## src/rtl/vdp_sprite_pkg.sv

```systemverilog
// rtl/vdp_sprite_pkg.sv - shared types, constants and helpers for the sprite line scanner
// Contents:
//   scan_state_t  scanner FSM states (IDLE/REQ/EVAL/FIN)
//   Y_TERM_M1     attribute Y value that ends the table in sprite mode 1
//   Y_TERM_M2     attribute Y value that ends the table in sprite mode 2
//   sp_height()   sprite height in lines from size/zoom bits (8/16/32)
package vdp_sprite_pkg;

   typedef enum logic [1:0] {
      ST_IDLE,
      ST_REQ,
      ST_EVAL,
      ST_FIN
   } scan_state_t;

   localparam logic [7:0] Y_TERM_M1 = 8'd208;
   localparam logic [7:0] Y_TERM_M2 = 8'd216;

   function automatic logic [7:0] sp_height(input logic size, input logic zoom);
      case ({size, zoom})
         2'b00:   sp_height = 8'd8;
         2'b01:   sp_height = 8'd16;
         2'b10:   sp_height = 8'd16;
         default: sp_height = 8'd32;
      endcase
   endfunction

endpackage

```

## src/rtl/vdp_sprite_ymatch.sv

```systemverilog
// rtl/vdp_sprite_ymatch.sv - combinational Y-range and terminator test for one attribute entry
// Ports:
//   line_y   in  8  target line
//   y        in  8  attribute Y byte
//   size     in  1  0=8px, 1=16px
//   zoom     in  1  1=magnified x2
//   mode2    in  1  selects the terminator value
//   match    out 1  line falls inside the sprite
//   is_term  out 1  entry is the end-of-table marker
module vdp_sprite_ymatch
   import vdp_sprite_pkg::*;
(
   input  logic [7:0] line_y,
   input  logic [7:0] y,
   input  logic       size,
   input  logic       zoom,
   input  logic       mode2,
   output logic       match,
   output logic       is_term
);

   logic [7:0] diff;

   // 8-bit wrap lets sprites that start near the bottom of the Y range
   // cover the first lines of the next frame.
   assign diff    = line_y - y;
   assign match   = (diff < sp_height(size, zoom));
   assign is_term = (y == (mode2 ? Y_TERM_M2 : Y_TERM_M1));

endmodule

```

## src/rtl/vdp_sprite_line_scanner.sv

```systemverilog
// rtl/vdp_sprite_line_scanner.sv - per-line sprite attribute scanner building the visible sprite list
// Ports:
//   CLK21M, RESET_N              clock, synchronous active-low reset
//   START, LINE_Y                start pulse and target line
//   SPMODE2, REG_R1_SP_SIZE,
//   REG_R1_SP_ZOOM,
//   REG_R11R5_SP_ATR_ADDR        scan configuration, sampled at START
//   VRAM_REQ/ADR/ACK/DAT         attribute Y byte read port
//   BUSY, DONE                   scan status
//   LIST_COUNT, LIST_NUM         visible sprite list (slot k = LIST_NUM[5k+4:5k])
//   OVERMAP, OVERMAP_NUM         sticky overmap status
//   CLR_REQ, CLR_ACK             toggle handshake clearing OVERMAP
module vdp_sprite_line_scanner
   import vdp_sprite_pkg::*;
#(
   parameter int MAX_PER_LINE = 8,
   parameter int NUM_SPRITES  = 32,
   parameter int CNT_W        = $clog2(MAX_PER_LINE + 1)
) (
   input  logic                      CLK21M,
   input  logic                      RESET_N,
   input  logic                      START,
   input  logic [7:0]                LINE_Y,
   input  logic                      SPMODE2,
   input  logic                      REG_R1_SP_SIZE,
   input  logic                      REG_R1_SP_ZOOM,
   input  logic [9:0]                REG_R11R5_SP_ATR_ADDR,
   output logic                      VRAM_REQ,
   output logic [16:0]               VRAM_ADR,
   input  logic                      VRAM_ACK,
   input  logic [7:0]                VRAM_DAT,
   output logic                      BUSY,
   output logic                      DONE,
   output logic [CNT_W-1:0]          LIST_COUNT,
   output logic [5*MAX_PER_LINE-1:0] LIST_NUM,
   output logic                      OVERMAP,
   output logic [4:0]                OVERMAP_NUM,
   input  logic                      CLR_REQ,
   output logic                      CLR_ACK
);

   localparam logic [CNT_W-1:0] LIMIT_M2 = CNT_W'(MAX_PER_LINE);
   localparam logic [CNT_W-1:0] LIMIT_M1 = CNT_W'(MAX_PER_LINE / 2);
   localparam logic [4:0]       LAST_NUM = 5'(NUM_SPRITES - 1);

   scan_state_t state, state_nxt;

   logic [4:0]       num;
   logic [7:0]       line_y_q;
   logic             mode2_q;
   logic             size_q;
   logic             zoom_q;
   logic [9:0]       atr_q;
   logic [7:0]       y_q;
   logic [4:0]       list_num [MAX_PER_LINE];
   logic             restart_gap;

   logic [CNT_W-1:0] limit;
   logic             list_full;
   logic             y_match;
   logic             y_term;
   logic             eval_go;
   logic             ack_taken;
   logic             list_add;
   logic             ovm_event;

   vdp_sprite_ymatch u_ymatch (
      .line_y  (line_y_q),
      .y       (y_q),
      .size    (size_q),
      .zoom    (zoom_q),
      .mode2   (mode2_q),
      .match   (y_match),
      .is_term (y_term)
   );

   assign limit     = mode2_q ? LIMIT_M2 : LIMIT_M1;
   assign list_full = (LIST_COUNT == limit);
   assign VRAM_ADR  = {atr_q, num, 2'b00};

   // A START always wins over the work of the current cycle so an aborted
   // scan never lists, flags or advances anything.
   assign eval_go   = (state == ST_EVAL) && !START;
   assign ack_taken = (state == ST_REQ) && !restart_gap && VRAM_ACK && !START;
   assign list_add  = eval_go && !y_term && y_match && !list_full;
   assign ovm_event = eval_go && !y_term && y_match && list_full;

   always_ff @(posedge CLK21M) begin
      if (!RESET_N) begin
         state <= ST_IDLE;
      end else begin
         state <= state_nxt;
      end
   end

   always_comb begin
      state_nxt = state;
      VRAM_REQ  = 1'b0;
      BUSY      = 1'b0;
      DONE      = 1'b0;
      case (state)
         ST_IDLE: begin
            if (START) state_nxt = ST_REQ;
         end
         ST_REQ: begin
            BUSY = 1'b1;
            // After an abort the request drops for one cycle so the memory
            // side sees the old transfer end before the new address appears.
            VRAM_REQ = !restart_gap;
            if (START)          state_nxt = ST_REQ;
            else if (ack_taken) state_nxt = ST_EVAL;
         end
         ST_EVAL: begin
            BUSY = 1'b1;
            if (START)                                       state_nxt = ST_REQ;
            else if (y_term || ovm_event || num == LAST_NUM) state_nxt = ST_FIN;
            else                                             state_nxt = ST_REQ;
         end
         ST_FIN: begin
            BUSY      = 1'b1;
            DONE      = 1'b1;
            state_nxt = START ? ST_REQ : ST_IDLE;
         end
         default: state_nxt = ST_IDLE;
      endcase
   end

   always_ff @(posedge CLK21M) begin
      if (!RESET_N) begin
         num         <= '0;
         line_y_q    <= '0;
         mode2_q     <= 1'b0;
         size_q      <= 1'b0;
         zoom_q      <= 1'b0;
         atr_q       <= '0;
         y_q         <= '0;
         restart_gap <= 1'b0;
         LIST_COUNT  <= '0;
         OVERMAP     <= 1'b0;
         OVERMAP_NUM <= '0;
         CLR_ACK     <= 1'b0;
         for (int k = 0; k < MAX_PER_LINE; k++) begin
            list_num[k] <= '0;
         end
      end else begin
         if (START) begin
            line_y_q    <= LINE_Y;
            mode2_q     <= SPMODE2;
            size_q      <= REG_R1_SP_SIZE;
            zoom_q      <= REG_R1_SP_ZOOM;
            atr_q       <= REG_R11R5_SP_ATR_ADDR;
            num         <= '0;
            LIST_COUNT  <= '0;
            restart_gap <= (state == ST_REQ);
         end else begin
            restart_gap <= 1'b0;
            if (ack_taken) y_q <= VRAM_DAT;
            if (state == ST_EVAL && state_nxt == ST_REQ) num <= num + 5'd1;
            if (list_add) begin
               for (int k = 0; k < MAX_PER_LINE; k++) begin
                  if (CNT_W'(k) == LIST_COUNT) list_num[k] <= num;
               end
               LIST_COUNT <= LIST_COUNT + 1'b1;
            end
         end

         // Clear first so a same-cycle overmap event overrides it.
         if (CLR_REQ != CLR_ACK) begin
            OVERMAP <= 1'b0;
            CLR_ACK <= CLR_REQ;
         end
         if (ovm_event) OVERMAP <= 1'b1;
         if (eval_go && !OVERMAP) OVERMAP_NUM <= num;
      end
   end

   always_comb begin
      LIST_NUM = '0;
      for (int k = 0; k < MAX_PER_LINE; k++) begin
         LIST_NUM[5*k +: 5] = list_num[k];
      end
   end

endmodule

```

## config.mk

```make
export PLATFORM = ihp-sg13g2
export DESIGN_NAME = vdp_sprite_line_scanner
export DESIGN_NICKNAME = d
export VERILOG_FILES = /design/src/rtl/vdp_sprite_pkg.sv /design/src/rtl/vdp_sprite_ymatch.sv /design/src/rtl/vdp_sprite_line_scanner.sv
export SDC_FILE = /design/constraint.sdc
export NUM_CORES = 1
export LEC_CHECK = 0
export ABC_AREA = 1
export BUFFER_PORTS_ARGS = -buffer_cell sg13g2_buf_2
export CELL_PAD_IN_SITES_DETAIL_PLACEMENT = 1
export CELL_PAD_IN_SITES_GLOBAL_PLACEMENT = 1
export CORE_UTILIZATION = 45
export DETAILED_ROUTE_END_ITERATION = 10
export PLACE_DENSITY = 0.95
export SLEW_MARGIN = 5
export SYNTH_ARGS = -nofsm -noshare
export SYNTH_HDL_FRONTEND = slang
export SYNTH_SLANG_ARGS = --single-unit
```

## constraint.sdc

```tcl
create_clock -name CLK21M -period 3.8 [get_ports CLK21M]
set_input_delay 0.38 -clock CLK21M [delete_from_list [all_inputs] [get_ports CLK21M]]
set_output_delay 0.38 -clock CLK21M [all_outputs]
set_load 0.03 [all_outputs]
```

## Yosys cells after proc, flatten, opt, wreduce, memory -nomap -nowiden

Memory sizes are Yosys's and may differ from the RTL's.
Index checks and enable logic that the tools add are counted.

- Register bits after elaboration: 48
- Bits in writable memories: 40
- Bits of input ports: 34
- Output and inout port bits: 71
- Logic and storage cells: 135
- Memories kept: 1

Memory list:

| memory | depth | bits a word | rd ports | clocked after Yosys merged registers in | write ports | line | text |
|---|---|---|---|---|---|---|---|
| list_num | 8 | 5 | 8 | 0 | 8 | vdp_sprite_line_scanner.sv:55 | `logic [4:0] list_num [MAX_PER_LINE];` |

- Add/subtract/negate cells: 3
- $lt $le $gt $ge: 1
- Eq/ne operators: 17
- Mux-type cells: 64
- Bitwise logic cells: 10
- Reduce and logical (&&, ||, !) cells: 26

Operators by type and width:

| operator | number |
|---|---|
| $mux W1 | 47 |
| $mux W5 | 8 |
| $eq A3 B4 Y1 const A | 4 |
| $pmux W6 S2 | 1 |
| $logic_and A1 B1 Y1 | 10 |
| $mux W2 | 5 |
| $eq A2 B4 Y1 const A | 2 |
| $eq A8 B8 Y1 | 1 |
| $lt A8 B6 Y1 | 1 |
| $mux W4 | 2 |
| $or A1 B1 Y1 | 8 |
| $pmux W2 S4 | 1 |
| $sub A8 B8 Y8 | 1 |
| $eq A2 B1 Y1 const B | 3 |
| $eq A2 B2 Y1 const B | 3 |
| $add A5 B1 Y5 const B | 1 |
| $eq A5 B5 Y1 const B | 1 |
| $logic_not A1 Y1 | 5 |
| $add A4 B1 Y4 const B | 1 |
| $eq A1 B4 Y1 const A | 1 |
| $eq A4 B4 Y1 | 1 |
| $logic_not A2 Y1 | 2 |
| $logic_not A4 Y1 | 1 |
| $reduce_and A2 Y1 | 2 |
| 6 further kinds | 9 |

## Logic depth before layout (Yosys ltp)

Gate-level depths: netlist of the first run.

- Depth in word-level cells: 13
- Depth in mapped cells: 20
- Gate-level depth less buffers: 20

## Hierarchy

A second synthesis of the first run with hierarchy kept.

- Cell total of the unflattened synthesis: 480
- Area, all modules: 7508.0 sq um

Modules (own cells, without submodules):

| module | instances | cells an instance | area each (sq um) | sequential area each (sq um) |
|---|---|---|---|---|
| vdp_sprite_line_scanner | 1 | 426 | 7012.7 | 4311.0 |
| vdp_sprite_ymatch | 1 | 54 | 495.3 | 0.0 |

## Least setup slack after synthesis of the first run

No wires, ideal clock.

- Kind: input port to flip-flop
- Start: in START
- End: mem list_num[5][4], in the netlist list_num[1][9]
- Library setup time: 0.118 ns
- Arrival time: 1.432 ns
- Data required time: 3.682 ns
- Path slack: 2.250 ns
- Cell stages on the path: 15
- Path buffers: 0
- Cells stage by stage: inv_1 > nand2_1 > inv_1 > nand2b_1 > a21oi_1 > nand2_1 > nor2_2 > inv_2 > nor2_2 > nand2b_2 > nor2_2 > nand4_1 > inv_2 > nand2_1 > nand2_1

RTL lines:

| what | line | text |
|---|---|---|
| start: declaration | vdp_sprite_line_scanner.sv:22 | `input logic START,` |
| end: declaration | vdp_sprite_line_scanner.sv:55 |  |

==> results.py, run 1 <==
metrics = {
    "clock_tree": {
        "clock_sinks": 88,
        "cts.repair.resized": 0,
        "ctsHoldBuffers": 0,
        "clk_pin_slew_ns": 0.04,
        "cts_setup_buffers": 0,
        "htree_levels": 4,
        "clock_latency_ns": 0.34,
        "clock_path_buffers": 2,
        "cts_buffers": 17,
        "cts_tree": "done",
        "cts-root-buf": "buf_4",
    },
    "setup_path": {
        "critPathSlowestCell": "dfrbpq_1",
        "cpPeakStageDelay_ns": 0.22,
        "cp_top_family": "simple AND/OR/NAND/NOR gates",
        "setup.worst_path.class": "reg2reg",
        "critPathMostFrequentCell": "nand3_1",
        "crit_fanout": 8,
        "cp-end-kind": "register",
        "path_buf_inv": 2,
        "required_ns": 4.02,
        "r2r_setup_slack_ns": 1.87,
        "crit_arrival_ns": 2.15,
        "startpoint_type": "register",
        "crit_path_cell_trace": "inv_2 -> nand2_1 -> nand3_1 -> nand3_1 -> nand2_2 -> nand2_2 -> nand3_1 -> nand3_1 -> nand2_2 -> nor2_2 -> nand2b_2 -> nor2_2 -> nand4_1 -> buf_1 -> nand2b_1 -> nand2_1",
    },
    "floorplan": {
        "nWellTaps": 0,
        "die_h_um": 163,
        "start_util_pct": 46.6,
        "dieArea_um2": 26700,
        "die_w_um": 163,
        "ios": 105,
        "fp-row-count": 33,
        "core-area_um2": 15900,
    },
    "run_status": {
        "status": "complete, but fails checks",
        "violations": "fanout limit",
    },
    "timing": {
        "grt_setup_unrepaired": "false",
        "slew_headroom_pct": 85.8,
        "clock_skew_ns": 0.00346,
        "whs_ns": 0.215,
        "max_freq_ghz": 0.518,
        "setup_viol": 0,
        "tns_ns": 0,
        "drv_slew": 0,
        "drv_fanout": 1,
        "max_slew.worst_pin.slew_ns": 0.355,
        "min_period_ns": 1.93,
        "fin_crit_sh_pct": 50.8,
        "setup_ws_ns": 1.87,
        "timing.final.hold_violations": 0,
    },
    "power_and_ir_drop": {
        "p_sw_w": 0.000324,
        "power_frac_comb_pct": 5.5,
        "power_density_nw_per_um2": 208,
        "p_int_w": 0.00163,
        "switching_share_pct": 16.6,
        "seq_power_share_pct": 65.6,
        "p_clk_share_pct": 28.9,
        "ir_worst_vdd_v": 0.00540,
        "leakage_nw": 363,
    },
    "drt": {
        "drc": 0,
        "via_count": 3689,
        "ant_nets": 0,
        "wl_per_cell_um": 25.2,
        "drt_iter0_markers": 252,
        "via_per_inst": 5.39,
        "first_pass_iters": 4,
        "routed_wl_mm": 17.2,
    },
    "synthesis": {
        "synth_cell_types": 25,
        "synth.avg_cell_area_um2": 15.9,
        "seq_area_frac_synth_pct": 58.1,
        "synthCells": 467,
        "synth_area_um2": 7420,
        "yosys.area.top_type_share_pct": 58.1,
        "synthFlopType": "dfrbpq_1",
        "ys_seq_elements": 88,
        "synth_warnings": 1,
        "synth_area_leaders": "dfrbpq_1 58%, nand2_1 8.4%, o21ai_1 7.5%",
        "yosysTopAreaCell": "dfrbpq_1",
    },
    "grt": {
        "antenna_found_initial": 0,
        "grt_pass1_wl_mm": 27.0,
        "grtUsageTotal_pct": 9.08,
        "grt_max_degree": 17,
        "grt_overflow_total": 0,
        "grt_pass1_vias": 3852,
    },
    "cells_and_area": {
        "n_fill_cell": 1175,
        "fin_nets": 712,
        "area_delta_synth_final_pct": 27.2,
        "layout_common_cells": "102 x buf_2, 88 x dfrbpq_1, 88 x tiehi",
        "diodes": 0,
        "layout_commonest_cell": "buf_2",
        "drive_above_1_share_pct": 20.9,
    },
    "placed_design": {
        "io_buffers": 102,
        "hpwl_mm": 13.4,
        "gp_congestion": 0.535,
        "place_ws_ns": 1.85,
    },
    "hold_path": {
        "hp-class": "in2reg",
    },
    "job": {
        "cap_viol_max_count": 0,
    },
}
-- synth_stat cells, types with 2 or more instances --
master	instances
nor2b_1	5
nand2_1	86
nor2_1	15
inv_2	6
a21o_1	2
buf_1	19
dfrbpq_1	88
a21oi_1	24
nand4_1	9
o21ai_1	61
nand3_1	45
inv_1	56
nor2_2	6
nand2_2	9
nand2b_1	11
nor3_1	10
inv_4	2
xnor2_1	6
-- cell type report --
| class | count | area (um2) | share of cell area, % |
|---|---|---|---|
| tie | 90 | 653 | 6.93 |
| timing repair buffer | 123 | 1080 | 11.4 |
| inverter | 64 | 370 | 3.93 |
| clock inverter | 8 | 43.5 | 0.462 |
| clock buffer | 17 | 392 | 4.16 |
| sequential | 88 | 4310 | 45.7 |
| multi-input combinational | 294 | 2580 | 27.4 |
-- routing by layer --
metal   track usage, %  share of wire, %  wire [um]  vias up
Metal3            13.0                40       6860       98
Metal2            24.6                56       9580     1661
Metal4          0.0515               4.3        739        2
Metal1               -                 -          -     1928
Metal5               0             0.087         15        -
-- worst paths after layout --
kind | startpoint | to | cells after the start
setup reg to reg | y_q[1] | list_num[0][9] | 16
setup / recovery | y_q[1] | list_num[0][9] | 16
hold / removal | LINE_Y[3] | line_y_q[3] | 3
hold reg to reg | list_num[1][19] | list_num[1][19] | 2
-- cells by family after synthesis --
| logic type | after synthesis | synth area share, % |
|---|---|---|
| XOR/XNOR | 7 | 1.37 |
| buffers and inverters | 83 | 6.85 |
| AO/OA/AOI/OAI | 88 | 10.9 |
| flip-flops | 88 | 58.1 |
| other | 2 | 0.196 |
| AND/OR/NAND/NOR | 199 | 22.6 |
-- state kept, by name (all words and copies together) (netlist names), 2 cells and up --
signal,flops
y_q,8
OVERMAP_NUM,5
atr_q,10
list_num,40
num,5
LIST_COUNT,4
state,2
line_y_q,8
-- power by group through the flow --
| stage | registers, W | clock network [W] | logic [W] |
|---|---|---|---|
| 2_1_floorplan | 0.00130 | 0 | 0.0000607 |
| 5_1_grt | 0.00128 | 0.000618 | 0.000120 |
| 4_1_cts | 0.00128 | 0.000581 | 0.000105 |
| 3_5_place_dp | 0.00130 | 0 | 0.000103 |
| 3_3_place_gp | 0.00130 | 0 | 0.0000985 |
| 6_report | 0.00128 | 0.000566 | 0.000108 |
-- per-stage QoR --
stage          total power [W]  area (um2)  std cells  utilization [%]
3_3_place_gp           0.00139        8990        659             56.5
2_1_floorplan          0.00136        8050        555                -
3_5_place_dp           0.00140        8990        659             56.5
4_1_cts                0.00197        9430        684             59.2
5_1_grt                0.00202        9430        684             59.2
6_report               0.00196        9430        684             59.2
-- worst min-delay path: cells and delay by family --
family                 cells  cell delay [ns]
buffers and inverters      2             0.09
AO/OA/AOI/OAI              1             0.05
(Power assumes the default switching activity.)
==> run 2, diff against run 1 <==
--- a/config.mk
+++ b/config.mk
@@ -5,13 +5,13 @@
 export SDC_FILE = /design/constraint.sdc
 export NUM_CORES = 1
 export LEC_CHECK = 0
-export ABC_AREA = 1
+export ABC_AREA = 0
 export BUFFER_PORTS_ARGS = -buffer_cell sg13g2_buf_2
 export CELL_PAD_IN_SITES_DETAIL_PLACEMENT = 1
 export CELL_PAD_IN_SITES_GLOBAL_PLACEMENT = 1
-export CORE_UTILIZATION = 45
+export CORE_UTILIZATION = 40
 export DETAILED_ROUTE_END_ITERATION = 10
-export PLACE_DENSITY = 0.95
+export PLACE_DENSITY = 0.87
 export SLEW_MARGIN = 5
 export SYNTH_ARGS = -nofsm -noshare
 export SYNTH_HDL_FRONTEND = slang
==> constraint.sdc (replaced) <==
create_clock -name CLK21M -period 1.7 [get_ports CLK21M]
set_input_delay 0.17 -clock CLK21M [delete_from_list [all_inputs] [get_ports CLK21M]]
set_output_delay 0.17 -clock CLK21M [all_outputs]
set_load 0.03 [all_outputs]
==> results.py, run 2 <==
metrics = {
    "floorplan": {
        "die_w_um": 177,
        "start_util_pct": 40.9,
        "dieArea_um2": 31400,
        "core-area_um2": 19800,
        "ios": 105,
        "die_h_um": 177,
        "nWellTaps": 0,
        "fp-row-count": 37,
    },
    "power_and_ir_drop": {
        "power_density_nw_per_um2": 486,
        "p_clk_share_pct": 40.3,
        "p_sw_w": 0.000827,
        "p_int_w": 0.00435,
        "ir_worst_vdd_v": 0.00812,
        "leakage_nw": 562,
        "switching_share_pct": 16.0,
        "seq_power_share_pct": 55.2,
        "power_frac_comb_pct": 4.4,
    },
    "setup_path": {
        "r2r_cells": 12,
        "critPathMostFrequentCell": "a221oi_1",
        "rr_startpoint": "y_q[1]",
        "path_buf_inv": 3,
        "critPathSlowestCell": "nor2_2",
        "crit_arrival_ns": 2.05,
        "cpPeakStageDelay_ns": 0.20,
        "setup.worst_path.class": "reg2reg",
        "cp_num_cells": 12,
        "crit_fanout": 8,
        "startpoint_type": "register",
        "cp_top_family": "simple AND/OR/NAND/NOR gates",
        "cp-end-kind": "register",
        "r2r_setup_slack_ns": -0.18,
        "required_ns": 1.87,
        "r2r-end": "list_num[1][14]",
        "crit_path_cell_trace": "nand2b_1 -> a221oi_1 -> buf_2 -> a21oi_2 -> or2_1 -> a221oi_1 -> nand3_1 -> nor2_2 -> buf_1 -> nand4_1 -> buf_4 -> mux2_1",
    },
    "timing": {
        "timing.final.hold_violations": 0,
        "setup_ws_ns": -0.181,
        "max_slew.worst_pin.slew_ns": 0.271,
        "drv_slew": 0,
        "setup_viol": 48,
        "slew_headroom_pct": 89.2,
        "grt_setup_unrepaired": "true",
        "tns_ns": -5.88,
        "max_freq_ghz": 0.532,
        "drv_fanout": 1,
        "clock_skew_ns": 0.00526,
        "min_period_ns": 1.88,
        "fin_crit_sh_pct": 111,
    },
    "synthesis": {
        "synth.avg_cell_area_um2": 17.7,
        "seq_area_frac_synth_pct": 53.3,
        "synth_area_um2": 8090,
        "post-synth-top-count-cell": "dfrbpq_1",
        "ys_seq_elements": 88,
        "synth_common_cells": "88 x dfrbpq_1, 72 x nand2_1, 43 x and2_1",
        "synthCells": 458,
        "yosysTopAreaCell": "dfrbpq_1",
        "synth_warnings": 1,
        "synth_cell_types": 35,
        "synthFlopType": "dfrbpq_1",
        "yosys.area.top_type_share_pct": 53.3,
        "synth_area_leaders": "dfrbpq_1 53%, mux2_1 7.8%, nand2_1 6.5%",
    },
    "cells_and_area": {
        "diodes": 0,
        "largest_reg_flops": 40,
        "layout_commonest_cell": "buf_2",
        "area_delta_synth_final_pct": 31.6,
        "drive_above_1_share_pct": 23.0,
        "multi_input_area_um2": 3330,
        "n_fill_cell": 1357,
        "finish.utilization_pct": 53.8,
        "top_register": "list_num",
        "seq_area_um2": 4310,
        "layout_common_cells": "110 x buf_2, 88 x tiehi, 87 x dfrbpq_1",
        "reg.largest.list": "list_num x40, atr_q x10",
        "fin_nets": 732,
    },
    "grt": {
        "grt_max_degree": 17,
        "grtUsageTotal_pct": 7.72,
        "antenna_found_initial": 0,
        "grt_pass1_wl_mm": 27.4,
        "grt_pass1_vias": 4038,
        "grt_overflow_total": 0,
    },
    "clock_tree": {
        "clock_path_buffers": 2,
        "ctsHoldBuffers": 0,
        "cts_tree": "done",
        "clock_sinks": 88,
        "clock_latency_ns": 0.29,
        "clk_pin_slew_ns": 0.03,
        "cts-root-buf": "buf_8",
        "cts_buffers": 17,
        "htree_levels": 4,
    },
    "drt": {
        "drt_iter0_markers": 203,
        "routed_wl_mm": 17.6,
        "ant_nets": 0,
        "first_pass_iters": 4,
        "wl_per_cell_um": 25.1,
        "drc": 0,
        "via_per_inst": 5.19,
        "wl_metal4_um": 276,
        "wl_metal3_mm": 7.23,
        "wl_metal2_mm": 10.1,
        "via_count": 3655,
    },
    "placed_design": {
        "place_ws_ns": -0.186,
        "gp_congestion": 0.502,
        "io_buffers": 102,
        "hpwl_mm": 13.6,
    },
    "hold_path": {
        "min-delay-start": "CLR_REQ",
        "hold_end": "CLR_ACK",
        "hold_path_depth": 2,
        "hp-class": "in2reg",
    },
    "run_status": {
        "violations": "fanout limit, setup timing",
        "status": "complete, but fails checks",
    },
    "job": {
        "cap_viol_max_count": 0,
    },
}
==> run 2: how the worst max path moves through the flow <==
stage	slack, ns	end	start
CTS	-0.11	list_num[0][7]	y_q[1]
global route	-0.32	list_num[1][19]	y_q[1]
finish	-0.18	list_num[1][14]	y_q[1]
floorplan	0.003	list_num[0][6]	y_q[0]
detailed placement	-0.19	list_num[1][3]	y_q[1]
global placement	-0.08	list_num[1][0]	y_q[1]
==> run 2: area by class of cell <==
| type | count | area share [%] |
|---|---|---|
| Clock inverter | 8 | 0.409 |
| Clock buffer | 17 | 7.04 |
| Timing Repair Buffer | 168 | 14.0 |
| Tie cell | 90 | 6.13 |
| Multi-Input combinational cell | 321 | 31.3 |
| Sequential cell | 88 | 40.5 |
| Inverter | 12 | 0.682 |
==> run 2: worst reg2reg max path, stage delays in order (launching register included) <==
cell      delay (ns)
dfrbpq_2        0.19
nand2b_1        0.08
a221oi_1        0.12
buf_2           0.14
a21oi_2         0.09
or2_1           0.12
a221oi_1        0.17
nand3_1         0.18
nor2_2          0.20
buf_1           0.12
nand4_1         0.09
buf_4           0.13
mux2_1          0.14
==> run 2: per-layer routing <==
metal	share of wire [%]	up-vias	track usage, %
Metal3	41	39	11.3
Metal5	0	-	0
Metal1	-	1979	-
Metal2	57	1637	20.6
Metal4	1.6	0	0
==> run 2: power by group through the flow <==
| stage | clock, W | combinational (W) | sequential [W] |
|---|---|---|---|
| 6_report | 0.00209 | 0.000228 | 0.00286 |
| 5_1_grt | 0.00222 | 0.000254 | 0.00286 |
| 4_1_cts | 0.00213 | 0.000221 | 0.00286 |
| 3_5_place_dp | 0 | 0.000209 | 0.00288 |
| 3_3_place_gp | 0 | 0.000201 | 0.00288 |
| 2_1_floorplan | 0 | 0.000122 | 0.00289 |
==> run 2: kinds of logic (layout without fill, tap and decap cells) <==
family	Yosys count	after routing	synth area share, %
buf+inv	47	205	6.46
mux	35	35	7.85
other cells	2	90	0.179
xor+xnor	11	11	1.97
simple gates	209	209	22.2
compound gates	66	66	8.03
flops	88	88	53.3
==> run 2: timing repair <==
action	4_1_cts	5_1_grt
hold endpoints to repair	0	0
gates resized for setup	13	11
pin swaps	19	21
endpoints found under the setup margin	45	51
setup buffers	11	10
==> run 2: per-stage QoR <==
| step | instance area, um2 | power, W | hold WS [ns] | std cells |
|---|---|---|---|---|
| 2_1_floorplan | 8730 | 0.00301 | 0.257 | 546 |
| 3_3_place_gp | 9610 | 0.00308 | 0.291 | 664 |
| 3_5_place_dp | 9610 | 0.00309 | 0.303 | 664 |
| 4_1_cts | 10500 | 0.00521 | 0.0277 | 700 |
| 5_1_grt | 10600 | 0.00533 | 0.0211 | 704 |
| 6_report | 10600 | 0.00517 | 0.0410 | 704 |
==> run 3, diff against run 2 <==
--- a/config.mk
+++ b/config.mk
@@ -9,6 +9,7 @@
 export BUFFER_PORTS_ARGS = -buffer_cell sg13g2_buf_2
 export CELL_PAD_IN_SITES_DETAIL_PLACEMENT = 1
 export CELL_PAD_IN_SITES_GLOBAL_PLACEMENT = 1
+export CORE_ASPECT_RATIO = 0.75
 export CORE_UTILIZATION = 40
 export DETAILED_ROUTE_END_ITERATION = 10
 export PLACE_DENSITY = 0.87
==> results.py, run 3 (same netlist as run 2, synthesis figures left out) <==
metrics = {
    "cells_and_area": {
        "n_fill_cell": 1360,
        "fin_cells": 706,
        "seq_area_um2": 4310,
        "layout_commonest_cell": "buf_2",
        "fin_nets": 734,
        "diodes": 0,
        "multi_input_area_um2": 3320,
        "top_register": "list_num",
        "area_delta_synth_final_pct": 31.5,
        "layout_common_cells": "110 x buf_2, 88 x tiehi, 87 x dfrbpq_1",
        "finish.utilization_pct": 53.7,
        "reg.largest.list": "list_num x40, atr_q x10",
        "largest_reg_flops": 40,
        "drive_above_1_share_pct": 22.8,
    },
    "floorplan": {
        "start_util_pct": 40.9,
        "ios": 105,
        "core-area_um2": 19800,
        "die_w_um": 199,
        "nWellTaps": 0,
        "die_h_um": 158,
        "fp-row-count": 32,
        "dieArea_um2": 31500,
    },
    "hold_path": {
        "hp-class": "in2reg",
    },
    "placed_design": {
        "placed_cells": 666,
        "hpwl_mm": 14.2,
        "io_buffers": 102,
        "place_ws_ns": -0.181,
        "gp_congestion": 0.504,
    },
    "grt": {
        "grt_max_degree": 17,
        "grt_pass1_wl_mm": 28.2,
        "grtUsageTotal_pct": 7.96,
        "grt_pass1_vias": 3976,
        "grt_overflow_total": 0,
        "antenna_found_initial": 0,
    },
    "timing": {
        "drv_slew": 0,
        "fin_crit_sh_pct": 111,
        "grt_setup_unrepaired": "true",
        "slew_headroom_pct": 78.7,
        "setup_viol": 49,
        "max_freq_ghz": 0.528,
        "timing.final.hold_violations": 0,
        "drv_fanout": 1,
        "min_period_ns": 1.89,
        "max_slew.worst_pin.slew_ns": 0.533,
        "clock_skew_ns": 0.00571,
        "setup_ws_ns": -0.194,
    },
    "clock_tree": {
        "cts_tree": "done",
        "htree_levels": 4,
        "cts_buffers": 17,
        "cts-root-buf": "buf_8",
        "clock_path_buffers": 2,
        "ctsHoldBuffers": 0,
        "clk_pin_slew_ns": 0.03,
        "clock_sinks": 88,
        "clock_latency_ns": 0.29,
    },
    "run_status": {
        "violations": "fanout limit, setup timing",
        "status": "complete, but fails checks",
    },
    "drt": {
        "drc": 0,
        "via_count": 3755,
        "routed_wl_mm": 18.5,
        "wl_per_cell_um": 26.2,
        "via_per_inst": 5.32,
        "first_pass_iters": 4,
        "drt_iter0_markers": 195,
        "ant_nets": 0,
    },
    "setup_path": {
        "crit_path_cell_trace": "nand2b_1 -> a221oi_1 -> buf_2 -> a21oi_2 -> or2_1 -> a221oi_1 -> nand3_1 -> nor2_2 -> buf_1 -> nand4_1 -> buf_4 -> mux2_1",
        "setup.worst_path.class": "reg2reg",
        "critPathSlowestCell": "dfrbpq_2",
        "crit_arrival_ns": 2.07,
        "startpoint_type": "register",
        "crit_fanout": 6,
        "required_ns": 1.88,
        "critPathMostFrequentCell": "a221oi_1",
        "cp-end-kind": "register",
        "cpPeakStageDelay_ns": 0.19,
    },
    "power_and_ir_drop": {
        "p_clk_share_pct": 40.2,
        "power_frac_comb_pct": 4.5,
        "power.total_w": 0.00517,
        "seq_power_share_pct": 55.3,
        "power_density_nw_per_um2": 486,
        "leakage_nw": 559,
        "switching_share_pct": 15.8,
        "ir_worst_vdd_v": 0.00621,
        "p_sw_w": 0.000818,
        "p_int_w": 0.00435,
    },
    "job": {
        "cap_viol_max_count": 0,
    },
}
## run 3: changes by cell type in the layout (fill, tap and decap cells not counted), sizes merged
| cell | before | now |
|---|---|---|
| buf | 185 | 187 |
## run 3: power groups by stage
stage	sequential, W	combinational (W)	clock [W]
finish	0.00286	0.000232	0.00208
global route	0.00286	0.000259	0.00221
CTS	0.00286	0.000223	0.00212
detailed placement	0.00288	0.000214	0
global placement	0.00288	0.000205	0
floorplan	0.00289	0.000122	0
## run 3: path summary, 6_finish.rpt
kind                               start              end  slack, ns  depth (start not counted)
worst min-delay path             CLR_REQ          CLR_ACK       0.04                          2
worst max-delay path              y_q[1]  list_num[1][13]      -0.19                         12
worst min register to register  atr_q[6]         atr_q[6]       0.30                          2
worst max register to register    y_q[1]  list_num[1][13]      -0.19                         12
## run 3: through the flow
step                hold slack, ns  setup TNS (ns)  cell area (um2)
finish                      0.0382           -5.92            10600
global route                0.0216          -12.29            10600
CTS                         0.0255           -3.48            10600
detailed placement           0.298           -5.45             9640
global placement             0.292           -2.07             9640
floorplan                    0.257               0             8730
## run 3: final cells by class
type,instances,area share (%)
Tie cell,90,6.14
Multi-Input combinational cell,321,31.2
Inverter,12,0.682
Sequential cell,88,40.5
Timing Repair Buffer,170,14.0
Clock buffer,17,7.05
Clock inverter,8,0.409
## run 3: worst max-delay path: cells and delay by family, from the launching register on
| family | cells | cell delay, ns |
|---|---|---|
| compound gates | 3 | 0.38 |
| buf+inv | 3 | 0.41 |
| flops | 1 | 0.19 |
| mux | 1 | 0.14 |
| simple gates | 5 | 0.67 |
## run 3: metal layers
layer | wire (um) | part of all wire, % | vias up | track usage, %
Metal4 | 174 | 0.94 | 2 | 0
Metal2 | 10500 | 57 | 1729 | 20.6
Metal1 | - | - | 1979 | -
Metal5 | 27 | 0.15 | - | 0
Metal3 | 7760 | 42 | 45 | 12.2
## run 3: what timing repair did
action / in CTS / in global routing
pin swaps: 17 / 12
setup buffers: 9 / 9
endpoints found under the setup margin: 47 / 51
gates cloned: 0 / 0
gates resized for setup: 10 / 11
